--- src/rtl/line_sensor_emu_pkg.sv ---
// ---------------------------------------------------------------------------
// line_sensor_emu_pkg
// Shared types and constants for the line-sensor emulator: sequencer state
// encoding, counter widths, and the noise LFSR seed/tap mask with its step
// function (used only when LINE_SENSOR_EMU_NOISE_EN is defined).
// ---------------------------------------------------------------------------
package line_sensor_emu_pkg;

    localparam int INTEG_W = 21;
    localparam int FRAME_W = 16;

    localparam logic [15:0] LFSR_SEED = 16'hACE1;
    // Taps 16,14,13,11 (1-based) -> bits 15,13,12,10
    localparam logic [15:0] LFSR_TAPS = 16'hB400;

    typedef enum logic [2:0] {
        IDLE,
        INTEG,
        LEAD,
        READOUT,
        EOC
    } state_t;

    // Fibonacci step: shift left, feedback is the parity of the tapped bits.
    function automatic logic [15:0] lfsr_next(input logic [15:0] s);
        return {s[14:0], ^(s & LFSR_TAPS)};
    endfunction

endpackage

--- src/rtl/line_sensor_emu_if.sv ---
// ---------------------------------------------------------------------------
// line_sensor_emu_if
// Sensor drive / sensor response bundle.
//   SENSOR_CLK, ST          : driven by the FPGA side (master)
//   EOC, TRIG, VIDEO,
//   INTEG_CNT, FRAME_CNT,
//   OVERRUN                 : driven by the emulator (slave)
// Parameter PIX_W sets the VIDEO width.
// ---------------------------------------------------------------------------
interface line_sensor_emu_if
    import line_sensor_emu_pkg::*;
#(
    parameter int PIX_W = 12
);
    logic               SENSOR_CLK;
    logic               ST;
    logic               EOC;
    logic               TRIG;
    logic [PIX_W-1:0]   VIDEO;
    logic [INTEG_W-1:0] INTEG_CNT;
    logic [FRAME_W-1:0] FRAME_CNT;
    logic               OVERRUN;

    modport master (
        output SENSOR_CLK, ST,
        input  EOC, TRIG, VIDEO, INTEG_CNT, FRAME_CNT, OVERRUN
    );

    modport slave (
        input  SENSOR_CLK, ST,
        output EOC, TRIG, VIDEO, INTEG_CNT, FRAME_CNT, OVERRUN
    );
endinterface

--- src/rtl/line_sensor_emu_sync_edge.sv ---
// ---------------------------------------------------------------------------
// sync_edge
// Two-FF synchroniser followed by a history FF. The level, rise and fall
// outputs are all registered from the same stage so they stay aligned:
// a 0->1 on din shows up on rise three FPGA_CLK edges later, for one cycle.
// Ports:
//   FPGA_CLK  in   clock
//   FPGA_RST  in   synchronous active-high reset
//   din       in   asynchronous input
//   level     out  synchronised level
//   rise      out  one-cycle pulse on 0->1
//   fall      out  one-cycle pulse on 1->0
// ---------------------------------------------------------------------------
module sync_edge (
    input  logic FPGA_CLK,
    input  logic FPGA_RST,
    input  logic din,
    output logic level,
    output logic rise,
    output logic fall
);
    logic sync_p0;
    logic sync_p1;
    logic lvl_p2;
    logic rise_p2;
    logic fall_p2;

    always_ff @(posedge FPGA_CLK) begin
        if (FPGA_RST) begin
            sync_p0 <= 1'b0;
            sync_p1 <= 1'b0;
            lvl_p2  <= 1'b0;
            rise_p2 <= 1'b0;
            fall_p2 <= 1'b0;
        end else begin
            // p0/p1: metastability filter
            sync_p0 <= din;
            sync_p1 <= sync_p0;
            // p2: history and edge detect
            lvl_p2  <= sync_p1;
            rise_p2 <= sync_p1 & ~lvl_p2;
            fall_p2 <= ~sync_p1 & lvl_p2;
        end
    end

    assign level = lvl_p2;
    assign rise  = rise_p2;
    assign fall  = fall_p2;
endmodule

--- src/rtl/line_sensor_emu.sv ---
// ---------------------------------------------------------------------------
// line_sensor_emu
// Sensor-side responder for the FPGA sensor drive. Samples SENSOR_CLK and
// ST, measures integration (SENSOR_CLK rises with ST high), then plays out
// PIXELS pixels with a one-cycle TRIG each and closes with an EOC pulse.
// Pixel value is the ramp (index + FRAME_CNT) mod 2^PIX_W.
//
// Build option: define LINE_SENSOR_EMU_NOISE_EN to XOR VIDEO[3:0] with a
// 16-bit Fibonacci LFSR that advances once per emitted pixel.
//
// Ports:
//   FPGA_CLK  in  system clock
//   FPGA_RST  in  synchronous active-high reset
//   bus       line_sensor_emu_if.slave (SENSOR_CLK, ST in; EOC, TRIG,
//             VIDEO, INTEG_CNT, FRAME_CNT, OVERRUN out)
// ---------------------------------------------------------------------------
module line_sensor_emu
    import line_sensor_emu_pkg::*;
#(
    parameter int PIXELS    = 1024,
    parameter int LEAD_CLKS = 3,
    parameter int EOC_CLKS  = 2,
    parameter int PIX_W     = 12
) (
    input  logic             FPGA_CLK,
    input  logic             FPGA_RST,
    line_sensor_emu_if.slave bus
);
    localparam int IDX_W  = $clog2(PIXELS);
    localparam int LEAD_W = $clog2(LEAD_CLKS + 1);
    localparam int EOC_W  = $clog2(EOC_CLKS + 1);

    function automatic logic [INTEG_W-1:0] sat_inc(input logic [INTEG_W-1:0] x);
        return (x == {INTEG_W{1'b1}}) ? x : x + INTEG_W'(1);
    endfunction

    function automatic logic [PIX_W-1:0] ramp_value(input logic [IDX_W-1:0]   idx,
                                                     input logic [FRAME_W-1:0] frame);
        logic [31:0] sum;
        sum = 32'(idx) + 32'(frame);
        return sum[PIX_W-1:0];
    endfunction

    logic sclk_lvl, sclk_rise, sclk_fall;
    logic st_lvl, st_rise, st_fall;

    sync_edge u_sync_sclk (
        .FPGA_CLK (FPGA_CLK),
        .FPGA_RST (FPGA_RST),
        .din      (bus.SENSOR_CLK),
        .level    (sclk_lvl),
        .rise     (sclk_rise),
        .fall     (sclk_fall)
    );

    sync_edge u_sync_st (
        .FPGA_CLK (FPGA_CLK),
        .FPGA_RST (FPGA_RST),
        .din      (bus.ST),
        .level    (st_lvl),
        .rise     (st_rise),
        .fall     (st_fall)
    );

    // Only the SENSOR_CLK rise and ST level drive the sequencer.
    logic unused_sync;
    assign unused_sync = &{1'b0, sclk_lvl, sclk_fall, st_rise, st_fall};

    state_t             state_q, state_nxt;
    logic [INTEG_W-1:0] integ_q;
    logic [INTEG_W-1:0] integ_cnt_q;
    logic [LEAD_W-1:0]  lead_q;
    logic [IDX_W-1:0]   pix_idx_q;
    logic [EOC_W-1:0]   eoc_cnt_q;
    logic [FRAME_W-1:0] frame_q;
    logic               trig_q;
    logic               eoc_q;
    logic               overrun_q;
    logic [PIX_W-1:0]   video_q;

    logic               lead_last, pix_last, eoc_last;
    logic               emit, frame_done;
    logic [IDX_W-1:0]   emit_idx;
    logic [PIX_W-1:0]   ramp, pix_val;

    assign lead_last = (lead_q    == LEAD_W'(LEAD_CLKS - 1));
    assign pix_last  = (pix_idx_q == IDX_W'(PIXELS - 1));
    assign eoc_last  = (eoc_cnt_q == EOC_W'(EOC_CLKS - 1));

    // Pixel 0 leaves on the final LEAD rise, before pix_idx_q has been set up.
    assign emit_idx = (state_q == READOUT) ? pix_idx_q : '0;
    assign ramp     = ramp_value(emit_idx, frame_q);

`ifdef LINE_SENSOR_EMU_NOISE_EN
    logic [15:0] lfsr_q, lfsr_adv;

    assign lfsr_adv = lfsr_next(lfsr_q);
    assign pix_val  = ramp ^ PIX_W'(lfsr_adv[3:0]);

    always_ff @(posedge FPGA_CLK) begin
        if (FPGA_RST) begin
            lfsr_q <= LFSR_SEED;
        end else if (emit) begin
            lfsr_q <= lfsr_adv;
        end
    end
`else
    assign pix_val = ramp;
`endif

    always_ff @(posedge FPGA_CLK) begin
        if (FPGA_RST) begin
            state_q <= IDLE;
        end else begin
            state_q <= state_nxt;
        end
    end

    always_comb begin
        state_nxt  = state_q;
        emit       = 1'b0;
        frame_done = 1'b0;
        if (sclk_rise) begin
            unique case (state_q)
                IDLE:    if (st_lvl) state_nxt = INTEG;
                INTEG:   if (!st_lvl) state_nxt = LEAD;
                LEAD: begin
                    if (lead_last) begin
                        state_nxt = READOUT;
                        emit      = 1'b1;
                    end
                end
                READOUT: begin
                    emit = 1'b1;
                    if (pix_last) state_nxt = EOC;
                end
                EOC: begin
                    if (eoc_last) begin
                        state_nxt  = IDLE;
                        frame_done = 1'b1;
                    end
                end
                default: state_nxt = IDLE;
            endcase
        end
    end

    always_ff @(posedge FPGA_CLK) begin
        if (FPGA_RST) begin
            integ_q     <= '0;
            integ_cnt_q <= '0;
            lead_q      <= '0;
            pix_idx_q   <= '0;
            eoc_cnt_q   <= '0;
            frame_q     <= '0;
            trig_q      <= 1'b0;
            eoc_q       <= 1'b0;
            overrun_q   <= 1'b0;
            video_q     <= '0;
        end else begin
            trig_q <= emit;
            if (emit) video_q <= pix_val;

            // EOC comes up the cycle after the last TRIG and drops on the final EOC rise.
            eoc_q <= (state_q == EOC) && !frame_done;

            if (sclk_rise && st_lvl &&
                (state_q == LEAD || state_q == READOUT || state_q == EOC)) begin
                overrun_q <= 1'b1;
            end

            if (sclk_rise) begin
                case (state_q)
                    IDLE: begin
                        if (st_lvl) integ_q <= INTEG_W'(1);
                    end
                    INTEG: begin
                        if (st_lvl) begin
                            integ_q <= sat_inc(integ_q);
                        end else begin
                            integ_cnt_q <= integ_q;
                            lead_q      <= '0;
                        end
                    end
                    LEAD: begin
                        lead_q <= lead_q + LEAD_W'(1);
                        if (lead_last) pix_idx_q <= IDX_W'(1);
                    end
                    READOUT: begin
                        pix_idx_q <= pix_idx_q + IDX_W'(1);
                        if (pix_last) eoc_cnt_q <= '0;
                    end
                    EOC: begin
                        eoc_cnt_q <= eoc_cnt_q + EOC_W'(1);
                        if (eoc_last) frame_q <= frame_q + FRAME_W'(1);
                    end
                    default: ;
                endcase
            end
        end
    end

    assign bus.EOC       = eoc_q;
    assign bus.TRIG      = trig_q;
    assign bus.VIDEO     = video_q;
    assign bus.INTEG_CNT = integ_cnt_q;
    assign bus.FRAME_CNT = frame_q;
    assign bus.OVERRUN   = overrun_q;
endmodule

--- src/flat_wrapper.sv ---
// flat-port wrapper written by rule: the top's interface ports become plain ports
module line_sensor_emu_flat import line_sensor_emu_pkg::*;
#(
    parameter int PIXELS    = 1024,
    parameter int LEAD_CLKS = 3,
    parameter int EOC_CLKS  = 2,
    parameter int PIX_W     = 12
)
  (FPGA_CLK, FPGA_RST, bus_SENSOR_CLK, bus_ST, bus_EOC, bus_TRIG, bus_VIDEO, bus_INTEG_CNT, bus_FRAME_CNT, bus_OVERRUN);
  line_sensor_emu_if #(.PIX_W(PIX_W)) bus_i ();
  input  logic FPGA_CLK;
  input  logic FPGA_RST;
  input wire logic [$bits(bus_i.SENSOR_CLK)-1:0] bus_SENSOR_CLK;
  input wire logic [$bits(bus_i.ST)-1:0] bus_ST;
  output wire logic [$bits(bus_i.EOC)-1:0] bus_EOC;
  output wire logic [$bits(bus_i.TRIG)-1:0] bus_TRIG;
  output wire logic [$bits(bus_i.VIDEO)-1:0] bus_VIDEO;
  output wire logic [$bits(bus_i.INTEG_CNT)-1:0] bus_INTEG_CNT;
  output wire logic [$bits(bus_i.FRAME_CNT)-1:0] bus_FRAME_CNT;
  output wire logic [$bits(bus_i.OVERRUN)-1:0] bus_OVERRUN;
  assign bus_i.SENSOR_CLK = bus_SENSOR_CLK;
  assign bus_i.ST = bus_ST;
  assign bus_EOC = bus_i.EOC;
  assign bus_TRIG = bus_i.TRIG;
  assign bus_VIDEO = bus_i.VIDEO;
  assign bus_INTEG_CNT = bus_i.INTEG_CNT;
  assign bus_FRAME_CNT = bus_i.FRAME_CNT;
  assign bus_OVERRUN = bus_i.OVERRUN;
  line_sensor_emu #(.PIXELS(PIXELS), .LEAD_CLKS(LEAD_CLKS), .EOC_CLKS(EOC_CLKS), .PIX_W(PIX_W)) u_core (.FPGA_CLK(FPGA_CLK), .FPGA_RST(FPGA_RST), .bus(bus_i));
endmodule
--- config.mk ---
export PLATFORM = ihp-sg13g2
export DESIGN_NAME = line_sensor_emu_flat
export DESIGN_NICKNAME = d
export VERILOG_FILES = /design/src/rtl/line_sensor_emu_pkg.sv /design/src/rtl/line_sensor_emu_if.sv /design/src/rtl/line_sensor_emu_sync_edge.sv /design/src/rtl/line_sensor_emu.sv /design/src/flat_wrapper.sv
export SDC_FILE = /design/constraint.sdc
export NUM_CORES = 1
export LEC_CHECK = 0
export BUFFER_PORTS_ARGS = -buffer_cell sg13g2_buf_2
export CAP_MARGIN = 20
export CORE_ASPECT_RATIO = 1.5
export CORE_MARGIN = 20
export CORE_UTILIZATION = 53
export CTS_BUF_LIST = sg13g2_buf_8
export DETAILED_ROUTE_END_ITERATION = 10
export GPL_ROUTABILITY_DRIVEN = 0
export PLACE_DENSITY = 0.74
export SLEW_MARGIN = 20
export SYNTH_ARGS = -nofsm -noshare
export SYNTH_HDL_FRONTEND = slang
export SYNTH_SLANG_ARGS = --single-unit
export TNS_END_PERCENT = 50
--- constraint.sdc ---
create_clock -name FPGA_CLK -period 1.7 [get_ports FPGA_CLK]
set_input_delay 0.425 -clock FPGA_CLK [delete_from_list [all_inputs] [get_ports FPGA_CLK]]
set_output_delay 0.425 -clock FPGA_CLK [all_outputs]
set_load 0.01 [all_outputs]
==> results.py, run 1 <==
metrics = {
    "global_route": {
        "track_usage": 0.08122,
        "grt_pass1_wl_um": 29420,
        "grt_pass1_vias": 4665,
        "grt_start_max_net_pins": 17,
        "grt_antenna_before_repair": 0,
        "grt_overflow": 0,
    },
    "power": {
        "pwr-share-comb": 0.016,
        "swShare": 0.1442,
        "ir_worst_vdd_uv": 5869,
        "p_leak_nw": 449.6,
        "internal-power_w": 0.003865,
        "power.switching_w": 0.0006514,
        "pwr_density_cell_nw_per_um2": 388.6,
        "seqPwrFrac": 0.686,
        "p_clk_frac": 0.299,
    },
    "routing": {
        "via_per_inst": 5.770,
        "wirelength_um": 18370,
        "dr.pass1.iters": 4,
        "drc": 0,
        "vias": 4847,
        "drt_first_iter_violations": 256,
        "post_drt_wl_per_cell_um": 21.87,
        "ant_nets": 0,
    },
    "floorplan": {
        "chipHeight_um": 207.6,
        "initial_core_util": 0.5486,
        "die_width_um": 151.8,
        "io_pins": 56,
        "n_tap_cell": 0,
        "rows": 43,
        "core_area_um2": 18100,
        "dieArea_um2": 31510,
    },
    "critical_path": {
        "cp_data_arrival_time_ns": 1.71,
        "cp_data_required_time_ns": 1.81,
        "path_max_fanout": 5,
        "worstRegToRegCells": 8,
        "cp-start-kind": "flip-flop",
        "endpoint_kind": "flip-flop",
        "worst-setup-path-type": "flip-flop to flip-flop",
    },
    "placed_design": {
        "place_hpwl_um": 14550,
        "port_buffers": 55,
        "placed_cell_area_um2": 11100,
    },
    "layout": {
        "fin_nets": 831,
        "final_area_um2": 11620,
        "regArea_um2": 4756,
        "n_antenna_cell": 0,
        "synthToLayoutAreaGrowth_pct": 17.05,
        "multi_input_area_um2": 4485,
        "fill_cells": 959,
        "drive_above_1_share": 0.1083,
    },
    "cts": {
        "cts_buffers": 17,
        "clk_root_buffer_cell": "buf_8",
        "cts_tree": "done",
        "hold_buffers": 0,
        "cts_buffer_depth": 2,
        "cts.sinks": 97,
        "htree_levels": 4,
        "clk_latency_ns": 0.23,
        "path_clk_slew_ns": 0.03,
    },
    "sta": {
        "period_needed_ns": 1.599,
        "worst_slew_pin_slew_ns": 0.3248,
        "finalSetupViolCount": 0,
        "maxSlewViolCount": 0,
        "hold_violations": 0,
        "drv_fanout": 1,
        "fmax_mhz": 625.4,
        "setup_tns_ns": 0,
        "period_share": 0.9405,
        "rsz0062_at_grt": "no",
        "fin_skew_ns": 0.005396,
        "timing.slew.headroom": 0.8705,
    },
    "logic_synthesis": {
        "synth_top_flop_cell": "dfrbpq_1",
        "yosys.area.top_type_share": 0.4786,
        "syn_inst": 648,
        "synth_top_area_cell": "dfrbpq_1",
        "ys_top_cells_by_count": "dfrbpq_1 (97), nand2_1 (85), nor2_1 (76)",
        "ys_top_cells_by_area": "dfrbpq_1 (48%), nand2_1 (6.2%), nor2_1 (5.6%), a21oi_1 (4.9%), o21ai_1 (3.7%)",
        "ys_seq_elements": 97,
        "synth_warnings": 1,
        "yosysSeqAreaShare": 0.4786,
        "synth_most_common_cell": "dfrbpq_1",
        "syn_avg_cell_area_um2": 15.32,
        "ys_types": 35,
        "synthesis.area_um2": 9930,
    },
    "outcome": {
        "violations": "max-fanout violations",
        "status": "complete, but fails checks",
    },
    "flow_run": {
        "drv_cap": 0,
    },
    "min_path": {
        "min_path_cells": 1,
        "min-delay-path-class": "flip-flop to flip-flop",
    },
}
## layout by cell type (no fill, tap or decap), types with 22 or more instances in the layout
cell and n:
tiehi 97, dfrbpq_1 95, nand2_1 85, nor2_1 76, buf_1 62, buf_2 57
a21oi_1 54, o21ai_1 41, inv_1 35, and2_1 22, xnor2_1 22
## power by group through the flow
stage / sequential [W] / combinational (W) / clock (W)
after floorplan: 0.00313 / 0.0000518 / 0
after global placement: 0.00313 / 0.0000665 / 0
after detailed placement: 0.00313 / 0.0000672 / 0
after CTS: 0.00310 / 0.0000675 / 0.00139
after global routing: 0.00309 / 0.0000817 / 0.00147
final: 0.00310 / 0.0000710 / 0.00135
## through the flow
step           cells    util  worst slack [ns]  power [W]  hold slack (ns)
6_report         840  0.6421            0.1011   0.004517           0.2291
3_3_place_gp     804  0.6135            0.1098   0.003195           0.2223
5_1_grt          840  0.6421          0.001361   0.004648           0.2407
4_1_cts          836  0.6401           0.01736   0.004554           0.2309
3_5_place_dp     804  0.6135           0.03205   0.003196           0.2249
2_1_floorplan    744       -           0.04917   0.003180           0.2144
## worst max-delay path, stage by stage, from the launching register on
cell and delay, ns:
dfrbpq_2 0.21, nand3b_1 0.17, nor3_2 0.16, and4_1 0.20, and4_2 0.22, and4_2 0.22, nand4_1 0.12, xor2_1 0.13
nor2_2 0.05
## registers in the layout, indices dropped and copies added (netlist names), 2 cells and up
signal,cells
u_core.bus.INTEG_CNT,21
u_core.integ_q,21
u_core.bus.FRAME_CNT,16
u_core.bus.VIDEO,12
u_core.pix_idx_q,10
u_core.state_q,3
u_core.eoc_cnt_q,2
u_core.lead_q,2
## kinds of logic after synthesis
logic type             after synthesis  synth area share
flip-flops                          97            0.4786
AND/OR/NAND/NOR                    299            0.2624
XOR/XNOR                            38           0.05555
other                                1         0.0007309
multiplexers                         5          0.009136
buffers and inverters               82           0.06944
AO/OA/AOI/OAI                      126            0.1242
## what timing repair did
action,in CTS,in global routing
endpoints found under the hold margin,0,0
setup buffers,0,4
gates resized for setup,0,4
setup endpoints to repair,0,4
## area by class of cell
class	instances	share of cell area
Clock buffer	17	0.03450
Clock inverter	15	0.007025
Inverter	20	0.009366
Multi-Input combinational cell	468	0.3859
Sequential cell	97	0.4091
Tie cell	97	0.06057
Timing Repair Buffer	126	0.09351
## layer usage
metal	wire, um	track usage	vias up	share of wire
Metal5	1	0	-	0.000054
Metal4	1092	0.003579	2	0.059
Metal3	6960	0.1062	187	0.38
Metal2	10320	0.2337	2137	0.56
Metal1	-	-	2521	-
## worst paths after layout
| check | startpoint | to | slack, ns |
|---|---|---|---|
| worst max-delay path | u_core.eoc_cnt_q[0] | u_core.bus.FRAME_CNT[15] | 0.10 |
| worst min-delay path | u_core.u_sync_sclk.level | u_core.u_sync_sclk.rise | 0.23 |
| worst max register to register | u_core.eoc_cnt_q[0] | u_core.bus.FRAME_CNT[15] | 0.10 |
| worst min register to register | u_core.u_sync_sclk.level | u_core.u_sync_sclk.rise | 0.23 |
Power figures use the tool's default switching activity.
==> run 2: changes to the inputs <==
--- a/config.mk
+++ b/config.mk
@@ -10,7 +10,7 @@
 export CORE_ASPECT_RATIO = 1.5
 export CORE_MARGIN = 20
 export CORE_UTILIZATION = 53
-export CTS_BUF_LIST = sg13g2_buf_8
+export CTS_BUF_LIST = sg13g2_buf_16
 export DETAILED_ROUTE_END_ITERATION = 10
 export GPL_ROUTABILITY_DRIVEN = 0
 export PLACE_DENSITY = 0.74
==> constraint.sdc (replaced) <==
create_clock -name FPGA_CLK -period 1.7 [get_ports FPGA_CLK]
set_input_delay 0.085 -clock FPGA_CLK [delete_from_list [all_inputs] [get_ports FPGA_CLK]]
set_output_delay 0.085 -clock FPGA_CLK [all_outputs]
set_load 0.01 [all_outputs]
==> results.py, run 2 (synthesis gave the netlist of run 1 again) <==
metrics = {
    "cts": {
        "cts_buffers": 17,
        "cts_tree": "done",
        "clk_root_buffer_cell": "buf_16",
        "htree_levels": 4,
        "cts.sinks": 97,
        "clk_latency_ns": 0.22,
        "path_clk_slew_ns": 0.02,
        "cts_buffer_depth": 2,
    },
    "power": {
        "pwr-share-comb": 0.014,
        "p_leak_nw": 439.9,
        "pwr_density_cell_nw_per_um2": 444.7,
        "swShare": 0.1423,
        "ir_worst_vdd_uv": 11850,
        "seqPwrFrac": 0.580,
        "internal-power_w": 0.004587,
        "power.switching_w": 0.0007611,
        "p_clk_frac": 0.406,
    },
    "layout": {
        "drive_above_1_share": 0.1040,
        "n_antenna_cell": 0,
        "final_area_um2": 12030,
        "synthToLayoutAreaGrowth_pct": 21.12,
        "fin_nets": 837,
        "final_cell_mix": "dfrbpq_1 (97), tiehi (97), nand2_1 (85), nor2_1 (76), buf_1 (67)",
        "fin_util": 0.6645,
    },
    "global_route": {
        "track_usage": 0.08011,
        "grt_pass1_vias": 4599,
        "grt_antenna_before_repair": 0,
        "grt_overflow": 0,
        "grt_start_max_net_pins": 17,
        "grt_pass1_wl_um": 29020,
    },
    "routing": {
        "post_drt_wl_per_cell_um": 21.38,
        "ant_nets": 0,
        "dr_wl_metal4_um": 1087,
        "via_per_inst": 5.740,
        "drt_first_iter_violations": 268,
        "wirelength_um": 18090,
        "drc": 0,
        "metal3WireLength_um": 6972,
        "vias": 4856,
        "dr.pass1.iters": 5,
        "wl_metal2_um": 10020,
    },
    "floorplan": {
        "chipHeight_um": 207.6,
        "n_tap_cell": 0,
        "io_pins": 56,
        "initial_core_util": 0.5486,
        "rows": 43,
        "dieArea_um2": 31510,
        "core_area_um2": 18100,
        "die_width_um": 151.8,
    },
    "flow_run": {
        "drv_cap": 0,
    },
    "critical_path": {
        "cp-start-kind": "flip-flop",
        "endpoint_kind": "flip-flop",
        "cp_data_required_time_ns": 1.80,
        "worst-setup-path-type": "flip-flop to flip-flop",
        "path_max_fanout": 5,
        "cp_data_arrival_time_ns": 1.68,
    },
    "placed_design": {
        "placed_cell_area_um2": 11100,
        "place_hpwl_um": 14190,
        "port_buffers": 55,
    },
    "sta": {
        "drv_fanout": 1,
        "whs_ns": 0.05372,
        "worst_slew_pin_slew_ns": 0.2831,
        "fmax_mhz": 630.2,
        "period_share": 0.9335,
        "timing.slew.headroom": 0.8871,
        "fin_skew_ns": 0.008846,
        "setup_tns_ns": 0,
        "period_needed_ns": 1.587,
        "hold_violations": 0,
        "maxSlewViolCount": 0,
        "rsz0062_at_grt": "no",
        "finalSetupViolCount": 0,
    },
    "min_path": {
        "min-delay-path-class": "input pin to flip-flop",
    },
    "outcome": {
        "status": "complete, but fails checks",
        "violations": "max-fanout violations",
    },
}
-- run 2: final cells by class --
| cell class | count | area, um^2 |
|---|---|---|
| Fill cell | 914 | 6073 |
| Sequential cell | 97 | 4752 |
| Multi-Input combinational cell | 468 | 4485 |
| Timing Repair Buffer | 132 | 1125 |
| Clock buffer | 17 | 771.1 |
| Tie cell | 97 | 704.0 |
| Inverter | 20 | 108.9 |
| Clock inverter | 15 | 81.65 |
-- run 2: stage by stage --
| step | std cells | total power [W] | worst slack (ns) |
|---|---|---|---|
| after detailed placement | 807 | 0.003196 | 0.03895 |
| after CTS | 840 | 0.005386 | 0.01778 |
| after global routing | 846 | 0.005481 | 0.01543 |
| final | 846 | 0.005348 | 0.1131 |
| after global placement | 807 | 0.003195 | 0.1086 |
| after floorplan | 744 | 0.003180 | 0.04917 |
-- run 2: repair_timing --
item | CTS | global route
endpoints found under the hold margin | 1 | 1
gates resized for setup | 0 | 3
hold buffers | 1 | 1
setup buffers | 0 | 5
setup endpoints to repair | 0 | 5
-- run 2: worst paths after layout --
check,cells after the start,from,slack (ns),to
setup / recovery,8,u_core.eoc_cnt_q[0],0.11,u_core.bus.FRAME_CNT[15]
hold / removal,2,FPGA_RST,0.05,u_core.bus.INTEG_CNT[19]
setup reg to reg,8,u_core.eoc_cnt_q[0],0.11,u_core.bus.FRAME_CNT[15]
hold reg to reg,1,u_core.u_sync_sclk.level,0.23,u_core.u_sync_sclk.rise
-- run 2: power groups by stage --
stage	registers (W)	clock network [W]	logic [W]
after floorplan	0.00313	0	0.0000518
after global placement	0.00313	0	0.0000666
after detailed placement	0.00313	0	0.0000670
after CTS	0.00310	0.00221	0.0000686
after global routing	0.00310	0.00230	0.0000840
final	0.00310	0.00217	0.0000730
-- run 2: metal layers --
layer | track usage | part of all wire | up-vias
Metal2 | 0.2274 | 0.55 | 2141
Metal1 | - | - | 2539
Metal5 | 0 | 0.00022 | -
Metal4 | 0.002684 | 0.060 | 2
Metal3 | 0.1076 | 0.39 | 174
-- run 2: worst max-delay path: stages (launching register included) --
cell and delay [ns]:
dfrbpq_1 0.22, nand3b_1 0.16, nor3_2 0.16, and4_1 0.20, and4_2 0.21, and4_2 0.23
nand4_1 0.11, xor2_1 0.13, nor2_2 0.05
==> run 3: changes to the inputs <==
--- a/config.mk
+++ b/config.mk
@@ -8,12 +8,12 @@
 export BUFFER_PORTS_ARGS = -buffer_cell sg13g2_buf_2
 export CAP_MARGIN = 20
 export CORE_ASPECT_RATIO = 1.5
-export CORE_MARGIN = 20
+export CORE_MARGIN = 35
 export CORE_UTILIZATION = 53
 export CTS_BUF_LIST = sg13g2_buf_16
 export DETAILED_ROUTE_END_ITERATION = 10
 export GPL_ROUTABILITY_DRIVEN = 0
-export PLACE_DENSITY = 0.74
+export PLACE_DENSITY = 0.71
 export SLEW_MARGIN = 20
 export SYNTH_ARGS = -nofsm -noshare
 export SYNTH_HDL_FRONTEND = slang
==> constraint.sdc (replaced) <==
create_clock -name FPGA_CLK -period 1.5 [get_ports FPGA_CLK]
set_input_delay 0.075 -clock FPGA_CLK [delete_from_list [all_inputs] [get_ports FPGA_CLK]]
set_output_delay 0.075 -clock FPGA_CLK [all_outputs]
set_load 0.01 [all_outputs]
==> results.py, run 3 (synthesis gave the netlist of run 1 again) <==
metrics = {
    "sta": {
        "worst_slew_pin_slew_ns": 0.2617,
        "fin_skew_ns": 0.01828,
        "period_needed_ns": 1.544,
        "finalSetupViolCount": 7,
        "drv_fanout": 1,
        "fmax_mhz": 647.7,
        "final.setup.worst_slack_ns": -0.04385,
        "whs_ns": 0.1734,
        "period_share": 1.029,
        "rsz0062_at_grt": "yes",
        "hold_violations": 0,
        "timing.slew.headroom": 0.8956,
        "maxSlewViolCount": 0,
    },
    "layout": {
        "layout_commonest_cell": "buf_1",
        "fill_cells": 908,
        "synthToLayoutAreaGrowth_pct": 26.71,
        "final_cells": 894,
        "final_cell_mix": "buf_1 (100), tiehi (97), dfrbpq_1 (88), nand2_1 (84), nor2_1 (75)",
        "drive_above_1_share": 0.1432,
        "n_antenna_cell": 0,
        "final_area_um2": 12580,
        "fin_nets": 885,
    },
    "floorplan": {
        "n_tap_cell": 0,
        "dieArea_um2": 43190,
        "initial_core_util": 0.5486,
        "die_width_um": 181.8,
        "core_area_um2": 18100,
        "rows": 43,
        "io_pins": 56,
        "chipHeight_um": 237.6,
    },
    "routing": {
        "metal3WireLength_um": 7420,
        "dr.pass1.iters": 4,
        "highest_layer": "Metal4",
        "drt_first_iter_violations": 289,
        "wirelength_um": 20050,
        "vias": 5050,
        "post_drt_wl_per_cell_um": 22.43,
        "via_per_inst": 5.649,
        "drc": 0,
        "ant_nets": 0,
        "wl_metal2_um": 11360,
        "dr_wl_metal4_um": 1274,
    },
    "critical_path": {
        "timing.rr.start": "u_core.pix_idx_q[0]",
        "worst-setup-path-type": "flip-flop to flip-flop",
        "cp_data_arrival_time_ns": 1.63,
        "endpoint_kind": "flip-flop",
        "cp_data_required_time_ns": 1.59,
        "cp-start-kind": "flip-flop",
        "rr_endpoint": "u_core.bus.VIDEO[8]",
        "regToRegSetupSlack_ns": -0.04,
        "path_max_fanout": 4,
        "worstRegToRegCells": 10,
    },
    "power": {
        "ir_worst_vdd_uv": 6905,
        "pwr_density_cell_nw_per_um2": 481.9,
        "p_leak_nw": 409.9,
    },
    "cts": {
        "clk_latency_ns": 0.23,
        "cts_tree": "done",
        "cts.sinks": 97,
        "cts_buffer_depth": 2,
        "path_clk_slew_ns": 0.03,
        "clk_root_buffer_cell": "buf_16",
        "cts_buffers": 17,
        "htree_levels": 4,
    },
    "global_route": {
        "grt_antenna_before_repair": 0,
        "grt_start_max_net_pins": 17,
        "grt_pass1_vias": 4733,
        "track_usage": 0.06114,
        "grt_overflow": 0,
        "grt_pass1_wl_um": 30900,
    },
    "outcome": {
        "violations": "max-fanout violations, negative setup slack",
        "status": "complete, but fails checks",
    },
    "min_path": {
        "min_delay_worst_endpoint": "u_core.bus.VIDEO[11]",
        "min-delay-path-class": "input pin to flip-flop",
        "min_path_cells": 4,
        "min_from": "FPGA_RST",
    },
    "placed_design": {
        "placed_cell_area_um2": 11380,
        "place_inst": 839,
        "place_hpwl_um": 15690,
        "port_buffers": 55,
        "pre_cts_slack_ns": -0.07291,
    },
    "flow_run": {
        "drv_cap": 0,
    },
}
[run 3: cell types whose count changed in the layout (fill, tap and decap cells not counted), sizes merged]
cell and change:
buf +48
[run 3: worst max path at each step]
stage	slack, ns	startpoint	cells past startpoint	to
after floorplan	-0.07	u_core.u_sync_sclk.rise	12	u_core.bus.FRAME_CNT[15]
after global placement	0.03	u_core.eoc_cnt_q[1]	8	u_core.bus.FRAME_CNT[15]
after detailed placement	-0.07	u_core.eoc_cnt_q[1]	8	u_core.bus.FRAME_CNT[15]
after CTS	-0.03	u_core.eoc_cnt_q[1]	8	u_core.bus.FRAME_CNT[15]
after global routing	-0.18	u_core.pix_idx_q[0]	10	u_core.bus.VIDEO[8]
final	-0.04	u_core.pix_idx_q[0]	10	u_core.bus.VIDEO[8]
[run 3: through the flow]
step / total power [W] / setup TNS [ns] / utilization
4_1_cts: 0.006106 / -0.02802 / 0.6790
6_report: 0.006063 / -0.1747 / 0.6952
3_3_place_gp: 0.003623 / 0 / 0.6289
2_1_floorplan: 0.003604 / -0.1126 / -
3_5_place_dp: 0.003624 / -0.1060 / 0.6289
5_1_grt: 0.006215 / -1.744 / 0.6952
[run 3: what timing repair did]
action,4_1_cts,5_1_grt
gates resized for setup,4,35
setup endpoints to repair,6,45
hold endpoints to repair,2,0
hold buffers,2,0
pin swaps,9,42
setup buffers,2,19
[run 3: critical path, cell delays in order, from the launching register on]
cell and delay (ns):
dfrbpq_2 0.19, a22oi_1 0.14, o21ai_1 0.13, and3_1 0.11, a221oi_1 0.15, buf_2 0.13
buf_1 0.09, nor4_2 0.05, nor4_2 0.17, mux2_1 0.20, nand3_1 0.04
[run 3: per-layer routing]
metal,GRT usage,vias up
Metal3,0.07994,222
Metal2,0.1710,2188
Metal1,-,2640
Metal5,0,-
Metal4,0.002981,0
[run 3: where the power goes]
| part | switching [W] | internal, W |
|---|---|---|
| clock | 0.000795 | 0.00166 |
| sequential | 0.00000298 | 0.00352 |
| combinational | 0.0000655 | 0.0000202 |
[run 3: layout make-up]
type	instances	area, um^2	share of cell area
clock buffers	17	771.1	0.06128
clock inverters	15	81.65	0.006489
inverters	20	108.9	0.008652
multi-input cells	468	4574	0.3635
flip-flops and latches	97	4768	0.3789
tie cells	97	704.0	0.05595
repair buffers	180	1575	0.1252
